## config.mk

```make
export PLATFORM = ihp-sg13g2
export DESIGN_NAME = vga_timing
export DESIGN_NICKNAME = d
export VERILOG_FILES = /design/src/rtl/vga_timing.sv
export SDC_FILE = /design/constraint.sdc
export NUM_CORES = 1
export LEC_CHECK = 0
export BUFFER_PORTS_ARGS = -buffer_cell sg13g2_buf_2
export CORE_UTILIZATION = 58
export DETAILED_ROUTE_END_ITERATION = 6
export PLACE_DENSITY = 0.86
export SYNTH_ARGS = -nofsm -noshare
export SYNTH_HDL_FRONTEND = slang
export SYNTH_SLANG_ARGS = --single-unit
export TNS_END_PERCENT = 30
```

## constraint.sdc

```tcl
create_clock -name vga_clk -period 2.6 [get_ports vga_clk]
set_input_delay 0.52 -clock vga_clk [delete_from_list [all_inputs] [get_ports vga_clk]]
set_output_delay 0.52 -clock vga_clk [all_outputs]
set_load 0.03 [all_outputs]
```

## src/rtl/vga_timing.sv

```systemverilog
// rtl/vga_timing.sv - VGA raster timing generator (counters, syncs, blank, frame tracking)
//
// Purpose: free-running horizontal/vertical raster counters with registered
// sync, blank and frame-start outputs that all describe the pixel currently
// shown on DrawX/DrawY.
//
// Ports:
//   vga_clk     in   pixel clock, all state changes on its rising edge
//   Reset       in   asynchronous active-high reset
//   hs          out  horizontal sync, active low
//   vs          out  vertical sync, active low
//   blank       out  display enable, 1 = visible pixel
//   DrawX       out  [9:0] horizontal pixel counter
//   DrawY       out  [9:0] vertical line counter
//   frame_start out  one-cycle pulse at (0,0) reached by wrap-around
//   frame_count out  [15:0] completed frames since reset, wraps mod 2^16

module vga_timing #(
  parameter int H_VIS  = 640,
  parameter int H_FP   = 16,
  parameter int H_SYNC = 96,
  parameter int H_BP   = 48,
  parameter int V_VIS  = 480,
  parameter int V_FP   = 10,
  parameter int V_SYNC = 2,
  parameter int V_BP   = 33
) (
  input  logic        vga_clk,
  input  logic        Reset,
  output logic        hs,
  output logic        vs,
  output logic        blank,
  output logic [9:0]  DrawX,
  output logic [9:0]  DrawY,
  output logic        frame_start,
  output logic [15:0] frame_count
);

  localparam int H_TOT    = H_VIS + H_FP + H_SYNC + H_BP;
  localparam int V_TOT    = V_VIS + V_FP + V_SYNC + V_BP;
  localparam int HS_START = H_VIS + H_FP;
  localparam int HS_END   = HS_START + H_SYNC - 1;
  localparam int VS_START = V_VIS + V_FP;
  localparam int VS_END   = VS_START + V_SYNC - 1;

  logic [9:0]  hc_q, hc_d;
  logic [9:0]  vc_q, vc_d;
  logic        hs_q, hs_d;
  logic        vs_q, vs_d;
  logic        blank_q, blank_d;
  logic        frame_start_q, frame_start_d;
  logic [15:0] frame_count_q, frame_count_d;
  logic        h_wrap;
  logic        v_wrap;

  // Decoded outputs are derived from the next-state counters so that, once
  // registered, they line up with the counter registers in the same cycle.
  always_comb begin
    h_wrap        = (hc_q == 10'(H_TOT - 1));
    v_wrap        = (vc_q == 10'(V_TOT - 1));
    hc_d          = h_wrap ? 10'd0 : hc_q + 10'd1;
    vc_d          = vc_q;
    if (h_wrap) begin
      vc_d = v_wrap ? 10'd0 : vc_q + 10'd1;
    end
    hs_d          = !((int'(hc_d) >= HS_START) && (int'(hc_d) <= HS_END));
    vs_d          = !((int'(vc_d) >= VS_START) && (int'(vc_d) <= VS_END));
    blank_d       = (int'(hc_d) < H_VIS) && (int'(vc_d) < V_VIS);
    // Only a genuine wrap of both counters starts a frame; the reset state
    // (0,0) never produces a pulse.
    frame_start_d = h_wrap && v_wrap;
    frame_count_d = frame_count_q + {15'd0, frame_start_d};
  end

  always_ff @(posedge vga_clk or posedge Reset) begin
    if (Reset) begin
      hc_q          <= 10'd0;
      vc_q          <= 10'd0;
      hs_q          <= 1'b1;
      vs_q          <= 1'b1;
      blank_q       <= 1'b1;
      frame_start_q <= 1'b0;
      frame_count_q <= 16'd0;
    end else begin
      hc_q          <= hc_d;
      vc_q          <= vc_d;
      hs_q          <= hs_d;
      vs_q          <= vs_d;
      blank_q       <= blank_d;
      frame_start_q <= frame_start_d;
      frame_count_q <= frame_count_d;
    end
  end

  assign hs          = hs_q;
  assign vs          = vs_q;
  assign blank       = blank_q;
  assign DrawX       = hc_q;
  assign DrawY       = vc_q;
  assign frame_start = frame_start_q;
  assign frame_count = frame_count_q;

endmodule

```

==> metrics.csv, run 1 <==
stage,metric,value,unit
routing,viasPerCell,6.18,
cells_and_area,drive_gt1_share,23.5,%
clock_tree,root_buffer,buf_4,
logic_synthesis,synth_top_flop_cell,dfrbpq_1,
worst_setup_path,start_kind,flop,
cells_and_area,final_cell_mix,"buf_2 (41), dfrbpq_1 (40), xnor2_1 (23)",
pwr,power_density,277,mW/mm²
routing,firstDrtPassIters,4,
clock_tree,clkSinkCount,40,
worst_setup_path,path_cells,"nand4_1, or4_1, nor3_2, buf_1, nand4_1, xnor2_1",
floorplanning,ios,42,
worst_setup_path,timing.critical_path.max_delay_family,simple AND/OR/NAND/NOR gates,
pwr,p_total,0.00109,W
logic_synthesis,synth_nets,174,
floorplanning,taps,0,
clock_tree,clk_pin_slew,0.04,ns
clock_tree,cts_max_level,3,
worst_setup_path,worstSetupEndpointType,flop,
sta,finalCriticalPeriod,1.70,ns
sta,drv_fanout,0,
routing,antenna_left,0,
global_routing,overflow,0,
floorplanning,num_rows,19,
min_path,hp-start,frame_count[3],
global_routing,grt_pass1_wl,8990,µm
sta,rsz0062_at_grt,no,
placement,place.gp.congestion,0.510,
logic_synthesis,netlist_area,0.00339,mm²
logic_synthesis,syn_avg_cell_area,19.7,µm²
floorplanning,coreArea,0.00545,mm²
worst_setup_path,reg2reg_from,DrawX[1],
logic_synthesis,yosysUniqueCellTypes,29,
logic_synthesis,ys.warnings.count,1,
sta,slew_headroom,84.2,%
pwr,ir_drop,2080,µV
sta,fin_skew,0.00317,ns
routing,drtIter0Drc,46,
cells_and_area,nets,234,
worst_setup_path,slowest_delay,0.38,ns
sta,tns,0,ns
sta,setup_slack,0.901,ns
worst_setup_path,slowest_stage,nand4_1,
clock_tree,cts_resized,0,
sta,final-max-slew-violation-count,0,
sta,tightest_slew,0.397,ns
min_path,hold_end,frame_count[3],
cells_and_area,nFillCells,240,
worst_setup_path,rrSetupSlack,0.90,ns
global_routing,gr-usage-all-layers,6.60,%
cells_and_area,n_antenna_cell,0,
sta,setup_viol,0,
outcome,status,"complete, no violations",
placement,post-place-ws,0.921,ns
global_routing,grt_pass1_vias,1410,
clock_tree,clk_latency,0.22,ns
worst_setup_path,worst-setup-path-type,flop to flop,
placement,dpl.hpwl,4380,µm
floorplanning,die-width,111,µm
global_routing,grt_max_degree,9,
worst_setup_path,path_buf_inv,1,
clock_tree,cts.path.max_buffers,2,
worst_setup_path,reg2reg_depth,6,
worst_setup_path,crit_top_cell,nand4_1,
worst_setup_path,worstReg2RegEnd,frame_count[15],
worst_setup_path,crit_path_max_fanout,8,
routing,finalWirelength,5640,µm
clock_tree,ctsHoldBuffers,0,
global_routing,antenna_found_initial,0,
routing,wire_per_inst,24.5,µm
floorplanning,initial_core_util,62.2,%
worst_setup_path,arrival,1.79,ns
logic_synthesis,syn_inst,172,
min_path,hp-class,flop to flop,
sta,post-route-period-util,65.4,%
sta,fmax,0.588,GHz
floorplanning,die_h,111,µm
logic_synthesis,ys_seq_area_share,57.8,%
placement,io_buffers,41,
routing,num_vias,1422,
floorplanning,die_area,0.0124,mm²
worst_setup_path,crit_required,2.69,ns
routing,drc,0,
clock_tree,cts_tree,done,
clock_tree,cts_setup_buffers,0,
cells_and_area,layout_commonest_cell,buf_2,
clock_tree,numCtsBuffers,9,
sta,hold_violations,0,
cells_and_area,syn_to_final_growth,15.8,%
min_path,hold_depth,1,
pwr,leakage,120,nW
flow_run,maxCapViolations,0,
logic_synthesis,ys_ff_latch,40,
state kept, by name (all words and copies together) (netlist names):
name and count:
frame_count 16, DrawX 10, DrawY 10, blank 1
frame_start 1, hs 1, vs 1
synthesized netlist by cell type, types with 2 or more instances:
library cell	count	area [µm²]
nor2_1	8	58.1
xnor2_1	23	334
nand4_1	11	120
nand3_1	13	118
dfrbpq_1	40	1960
o21ai_1	5	45.4
a21oi_1	4	36.3
or4_1	2	29.0
and3_1	2	25.4
nor4_2	2	43.5
nand2_1	17	123
and4_1	5	72.6
and2_1	5	45.4
nor3_1	4	36.3
xor2_1	8	116
inv_1	10	54.4
stage by stage:
stage	utilization, %	instances	hold WS, ns	instance area [µm²]
after floorplan	-	172	0.351	3390
after global placement	69.6	221	0.269	3790
after detailed placement	69.6	221	0.284	3790
after CTS	72.0	230	0.297	3920
after global routing	72.0	230	0.310	3920
final	72.0	230	0.297	3920
worst reg2reg max path, stage delays in order, from the launching register on:
cell and delay (ns):
dfrbpq_1 0.25, nand4_1 0.38, or4_1 0.32, nor3_2 0.16, buf_1 0.19, nand4_1 0.16
xnor2_1 0.12
cells by family after synthesis:
| group | Yosys count | synth area share [%] |
|---|---|---|
| XOR/XNOR | 31 | 13.3 |
| buffers and inverters | 13 | 3.00 |
| AND/OR/NAND/NOR | 77 | 22.5 |
| flip-flops | 40 | 57.8 |
| AO/OA/AOI/OAI | 10 | 2.84 |
| multiplexers | 1 | 0.536 |
report_power, final:
group / switching, W / internal [W]
clock network: 0.000125 / 0.000127
logic: 0.00000775 / 0.00000157
registers: 0 / 0.000824
total: 0.000133 / 0.000952
layout make-up:
type,instances,area [µm²],share of cell area [%]
clock buffers,9,131,3.33
inverters,10,54.4,1.39
multi-input cells,119,1330,33.8
flip-flops and latches,40,1960,50.0
repair buffers,52,452,11.5
worst max-delay path by stage:
stage | start | to | slack [ns] | depth (start not counted)
6_report | DrawX[1] | frame_count[15] | 0.90 | 6
5_1_grt | DrawX[0] | frame_count[11] | 0.70 | 6
4_1_cts | DrawX[1] | frame_count[15] | 0.91 | 6
3_5_place_dp | DrawX[0] | frame_count[15] | 0.92 | 6
3_3_place_gp | DrawX[1] | frame_count[11] | 1.01 | 6
2_1_floorplan | Reset | DrawX[0] | 1.18 | 1
layer usage:
layer   GRT usage (%)  wire, µm  up-vias
Metal5              0         6        -
Metal4              0        95        2
Metal3           9.49      2430       26
Metal2           18.0      3110      654
Metal1              -         -      740
No activity file was read; power rests on OpenSTA's default activity.
==> run 2, diff against run 1 <==
--- a/config.mk
+++ b/config.mk
@@ -6,9 +6,9 @@
 export NUM_CORES = 1
 export LEC_CHECK = 0
 export BUFFER_PORTS_ARGS = -buffer_cell sg13g2_buf_2
-export CORE_UTILIZATION = 58
+export CORE_UTILIZATION = 54
 export DETAILED_ROUTE_END_ITERATION = 6
-export PLACE_DENSITY = 0.86
+export PLACE_DENSITY = 0.81
 export SYNTH_ARGS = -nofsm -noshare
 export SYNTH_HDL_FRONTEND = slang
 export SYNTH_SLANG_ARGS = --single-unit
==> constraint.sdc (replaced) <==
create_clock -name vga_clk -period 1.6 [get_ports vga_clk]
set_input_delay 0.32 -clock vga_clk [delete_from_list [all_inputs] [get_ports vga_clk]]
set_output_delay 0.32 -clock vga_clk [all_outputs]
set_load 0.03 [all_outputs]
==> run 2 against run 1 <==
Against the previous run: largest power group unchanged; cell count increased by 3.0%; clock power increased by 63%; final area increased by 1.8%.
==> metrics.csv, run 2 (synthesis results as in run 1) <==
stage,metric,value,unit,change
routing,antenna_left,0,,unchanged
worst_setup_path,crit_required,1.71,ns,-0.98 ns
routing,firstDrtPassIters,4,,unchanged
sta,fmax,0.688,GHz,+17%
global_routing,grt_pass1_wl,8780,µm,-2.3%
sta,slew_headroom,87.0,%,+2.8 points
cells_and_area,drive_gt1_share,23.6,%,+0.15 points
sta,setup_slack,0.146,ns,-0.754 ns
floorplanning,num_rows,20,,+1
routing,wire_per_inst,22.6,µm,-7.8%
clock_tree,cts_tree,done,,
clock_tree,cts_setup_buffers,0,,unchanged
pwr,leakage,144,nW,+20%
routing,num_vias,1358,,-4.5%
global_routing,gr-usage-all-layers,6.34,%,-0.27 points
clock_tree,numCtsBuffers,9,,unchanged
routing,wl_metal2,3030,µm,-2.5%
placement,post-place-ws,0.155,ns,-0.766 ns
pwr,power_density,444,mW/mm²,+60%
flow_run,maxCapViolations,0,,unchanged
sta,post-route-period-util,90.9,%,+26 points
worst_setup_path,worstSetupEndpointType,flop,,
cells_and_area,final_cell_mix,"buf_2 (42), dfrbpq_1 (40), xnor2_1 (23)",,
pwr,ir_drop,5280,µV,+150%
sta,hold_violations,0,,unchanged
sta,tightest_slew,0.326,ns,-0.0709 ns
placement,place.gp.congestion,0.506,,-0.74%
cells_and_area,layout_commonest_cell,buf_2,,
worst_setup_path,worst-setup-path-type,flop to flop,,
sta,finalCriticalPeriod,1.45,ns,-0.246 ns
floorplanning,initial_core_util,56.9,%,-5.3 points
global_routing,overflow,0,,unchanged
routing,wl_metal4,59,µm,-38%
placement,io_buffers,41,,unchanged
worst_setup_path,arrival,1.56,ns,-0.23 ns
routing,viasPerCell,5.73,,-7.3%
routing,drtIter0Drc,120,,+160%
floorplanning,taps,0,,unchanged
cells_and_area,syn_to_final_growth,17.8,%,
clock_tree,clk_pin_slew,0.04,ns,about the same
sta,fin_skew,0.00607,ns,+0.00290 ns
worst_setup_path,crit_path_max_fanout,8,,unchanged
cells_and_area,n_antenna_cell,0,,unchanged
min_path,hold_depth,1,,unchanged
routing,finalWirelength,5360,µm,-5.0%
floorplanning,coreArea,0.00595,mm²,+9.3%
sta,final-max-slew-violation-count,0,,unchanged
clock_tree,ctsHoldBuffers,0,,unchanged
worst_setup_path,reg2reg_depth,6,,unchanged
routing,wl_metal3,2260,µm,-7.2%
min_path,hold_end,frame_count[15],,
worst_setup_path,worstReg2RegEnd,frame_count[11],,
floorplanning,die_area,0.0130,mm²,+5.1%
floorplanning,ios,42,,unchanged
routing,drc,0,,unchanged
min_path,hp-class,flop to flop,,
sta,setup_viol,0,,unchanged
clock_tree,clk_latency,0.23,ns,about the same
sta,rsz0062_at_grt,no,,
min_path,hp-start,frame_count[15],,
sta,tns,0,ns,unchanged
worst_setup_path,rrSetupSlack,0.15,ns,-0.75 ns
global_routing,grt_max_degree,9,,unchanged
placement,dpl.hpwl,4140,µm,-5.5%
clock_tree,cts.path.max_buffers,2,,unchanged
global_routing,grt_pass1_vias,1395,,-1.1%
global_routing,antenna_found_initial,0,,unchanged
floorplanning,die-width,114,µm,+2.5%
clock_tree,clkSinkCount,40,,unchanged
clock_tree,root_buffer,buf_4,,
cells_and_area,nets,241,,+3.0%
clock_tree,cts_resized,0,,unchanged
clock_tree,cts_max_level,3,,unchanged
worst_setup_path,start_kind,flop,,
outcome,status,"complete, no violations",,
sta,drv_fanout,0,,unchanged
cells_and_area,largest_reg_flops,16,,unchanged
worst_setup_path,reg2reg_from,DrawX[6],,
floorplanning,die_h,114,µm,+2.5%
## run 2: cell count changes in the layout (fill, tap and decap cells not counted)
cell,previous run,this run
buf_2,41,42
buf_1,11,16
buf_8,0,1
## run 2: metrics by stage
step           util [%]  hold WS (ns)  cells  power, W  area, µm²
5_1_grt            67.1         0.308    237   0.00183       3990
2_1_floorplan         -         0.351    172   0.00137       3390
3_5_place_dp       64.9         0.276    228   0.00137       3860
4_1_cts            67.1         0.287    237   0.00178       3990
3_3_place_gp       64.9         0.270    228   0.00137       3860
6_report           67.1         0.285    237   0.00177       3990
## run 2: worst max path at each step
stage | start | to | slack, ns
global placement | DrawX[6] | frame_count[8] | 0.20
finish | DrawX[6] | frame_count[11] | 0.15
CTS | DrawX[6] | frame_count[8] | 0.15
global route | DrawX[1] | DrawY[3] | 0.04
floorplan | DrawX[1] | frame_count[9] | 0.21
detailed placement | DrawX[6] | frame_count[8] | 0.15
## run 2: critical path: stages (launching register included)
cell and delay [ns]:
dfrbpq_1 0.24, or3_1 0.24, or4_1 0.24, nor3_2 0.15, buf_1 0.20, nand4_1 0.16, xnor2_1 0.12
## run 2: power breakdown
part           internal [W]  switching [W]
clock network      0.000206       0.000206
logic            0.00000591      0.0000134
registers           0.00134              0
## run 2: final cells by class
cell class | instances | area [µm²]
clock buffer | 9 | 131
fill | 285 | 1960
inverter | 10 | 54.4
multi-input combinational | 119 | 1330
sequential | 40 | 1960
timing repair buffer | 59 | 521
## run 2: metal layers
layer / vias up / GRT usage [%] / part of all wire (%)
Metal1: 762 / - / -
Metal2: 579 / 17.0 / 57
Metal3: 15 / 9.30 / 42
Metal4: 2 / 0 / 1.1
Metal5: - / 0 / 0.15
==> run 3, diff against run 2 <==
--- a/config.mk
+++ b/config.mk
@@ -6,9 +6,9 @@
 export NUM_CORES = 1
 export LEC_CHECK = 0
 export BUFFER_PORTS_ARGS = -buffer_cell sg13g2_buf_2
-export CORE_UTILIZATION = 54
+export CORE_UTILIZATION = 40
 export DETAILED_ROUTE_END_ITERATION = 6
-export PLACE_DENSITY = 0.81
+export PLACE_DENSITY = 0.62
 export SYNTH_ARGS = -nofsm -noshare
 export SYNTH_HDL_FRONTEND = slang
 export SYNTH_SLANG_ARGS = --single-unit
==> run 3 against run 2 <==
Against the previous run: sequential share of layout area grew 0.089 points; clock power rose by 2%; count of clock-buffer cells in the layout did not move; register-to-register slack improved by 0.04 ns; routed wire length up 6.0%; critical path depth stayed put.
==> metrics.csv, run 3 (synthesis results as in run 1) <==
stage,metric,value,unit,change
outcome,status,"complete, no violations",,
cells_and_area,nets,242,,+0.41%
sta,rsz0062_at_grt,no,,
routing,viasPerCell,5.80,,+1.3%
pwr,power_density,446,mW/mm²,+0.49%
worst_setup_path,worstSetupEndpointType,flop,,
sta,hold_violations,0,,unchanged
sta,drv_fanout,0,,unchanged
floorplanning,die_area,0.0161,mm²,+24%
routing,wl_metal2,3130,µm,+3.3%
cells_and_area,nFillCells,458,,+61%
sta,tightest_slew,0.329,ns,+0.00256 ns
worst_setup_path,path_cells,"nand4_1, or4_1, nor3_2, buf_2, nand4_1, xnor2_1",,
placement,io_buffers,41,,unchanged
global_routing,grt_pass1_wl,9320,µm,+6.2%
global_routing,gr-usage-all-layers,5.31,%,-1.0 points
cells_and_area,drive_gt1_share,23.5,%,-0.099 points
routing,drtIter0Drc,75,,-38%
clock_tree,clkSinkCount,40,,unchanged
worst_setup_path,arrival,1.52,ns,-0.04 ns
sta,finalCriticalPeriod,1.41,ns,-0.0405 ns
clock_tree,ctsHoldBuffers,0,,unchanged
sta,slew_headroom,86.9,%,-0.10 points
routing,num_vias,1381,,+1.7%
floorplanning,num_rows,23,,+15%
routing,drc,0,,unchanged
pwr,ir_drop,3930,µV,-26%
clock_tree,cts_setup_buffers,0,,unchanged
sta,tns,0,ns,unchanged
worst_setup_path,slowest_delay,0.27,ns,+0.03 ns
sta,fin_skew,0.00477,ns,-0.00130 ns
global_routing,antenna_found_initial,0,,unchanged
routing,finalWirelength,5680,µm,+6.0%
clock_tree,cts_resized,0,,unchanged
floorplanning,die_h,127,µm,+11%
cells_and_area,syn_to_final_growth,17.6,%,
clock_tree,cts.path.max_buffers,2,,unchanged
clock_tree,numCtsBuffers,9,,unchanged
cells_and_area,largest_reg_flops,16,,unchanged
clock_tree,root_buffer,buf_4,,
cells_and_area,layout_commonest_cell,buf_2,,
clock_tree,cts_tree,done,,
global_routing,grt_max_degree,9,,unchanged
routing,wl_metal3,2460,µm,+8.9%
clock_tree,cts_max_level,3,,unchanged
placement,dpl.hpwl,4430,µm,+7.0%
sta,setup_viol,0,,unchanged
pwr,leakage,268,nW,+86%
pwr,p_total,0.00178,W,+0.30%
routing,wl_metal4,82,µm,+39%
worst_setup_path,crit_start,DrawX[1],,
min_path,hp-class,flop to flop,,
min_path,hp-start,frame_count[15],,
worst_setup_path,slowest_stage,or4_1,,
worst_setup_path,reg2reg_from,DrawX[1],,
floorplanning,ios,42,,unchanged
floorplanning,die-width,127,µm,+11%
worst_setup_path,crit_required,1.71,ns,about the same
routing,firstDrtPassIters,5,,+1
sta,fmax,0.708,GHz,+2.9%
worst_setup_path,crit_path_max_fanout,6,,-2
routing,wire_per_inst,23.9,µm,+5.6%
cells_and_area,final_cell_mix,"buf_2 (43), dfrbpq_1 (40), xnor2_1 (23)",,
floorplanning,initial_core_util,42.5,%,-14 points
worst_setup_path,worst-setup-path-type,flop to flop,,
clock_tree,clk_latency,0.23,ns,about the same
floorplanning,taps,0,,unchanged
worst_setup_path,crit_top_cell,nand4_1,,
clock_tree,clk_pin_slew,0.04,ns,about the same
sta,final-max-slew-violation-count,0,,unchanged
flow_run,maxCapViolations,0,,unchanged
routing,antenna_left,0,,unchanged
global_routing,grt_pass1_vias,1470,,+5.4%
floorplanning,coreArea,0.00797,mm²,+34%
global_routing,overflow,0,,unchanged
worst_setup_path,start_kind,flop,,
sta,post-route-period-util,88.3,%,-2.5 points
cells_and_area,n_antenna_cell,0,,unchanged
placement,place.gp.congestion,0.505,,-0.36%
[run 3: layout make-up]
cell class / count / area [µm²] / share of cell area (%)
Sequential cell: 40 / 1960 / 49.2
Clock buffer: 9 / 131 / 3.28
Inverter: 10 / 54.4 / 1.37
Timing Repair Buffer: 60 / 513 / 12.9
Multi-Input combinational cell: 119 / 1330 / 33.3
[run 3: worst max-delay path: cells and delay by family (launching register included)]
kind | cells | cell delay (ns)
xor gates and xnor gates | 1 | 0.11
DFF | 1 | 0.24
and+or+nand+nor | 4 | 0.77
buffers and inverters | 1 | 0.17
[run 3: per-stage QoR]
stage / area [µm²] / instances / utilization, % / setup slack [ns] / hold WS (ns)
after global placement: 3850 / 229 / 48.3 / 0.210 / 0.270
final: 3980 / 238 / 50.0 / 0.187 / 0.280
after CTS: 3980 / 238 / 50.0 / 0.177 / 0.286
after floorplan: 3390 / 172 / - / 0.212 / 0.351
after global routing: 3980 / 238 / 50.0 / 0.0254 / 0.310
after detailed placement: 3850 / 229 / 48.3 / 0.187 / 0.275
[run 3: path summary, 6_finish.rpt]
| kind | slack [ns] | depth (start not counted) | to |
|---|---|---|---|
| worst min register to register | 0.28 | 1 | frame_count[15] |
| worst max register to register | 0.19 | 6 | frame_count[11] |
| worst min-delay path | 0.28 | 1 | frame_count[15] |
| max in group asynchronous | 0.82 | 4 | frame_count[15] |
| worst max-delay path | 0.19 | 6 | frame_count[11] |
| min in group asynchronous | 0.41 | 2 | frame_count[1] |
[run 3: layer usage]
layer	vias to the layer above	track usage, %	share of wire [%]
Metal1	763	-	-
Metal2	596	13.3	55
Metal3	18	8.50	43
Metal4	4	0	1.4
Metal5	-	0	0.14
[run 3: where the power goes]
group / switching, W / internal [W]
clock network: 0.000214 / 0.000206
logic: 0.0000134 / 0.00000353
registers: 0 / 0.00134
total: 0.000227 / 0.00155
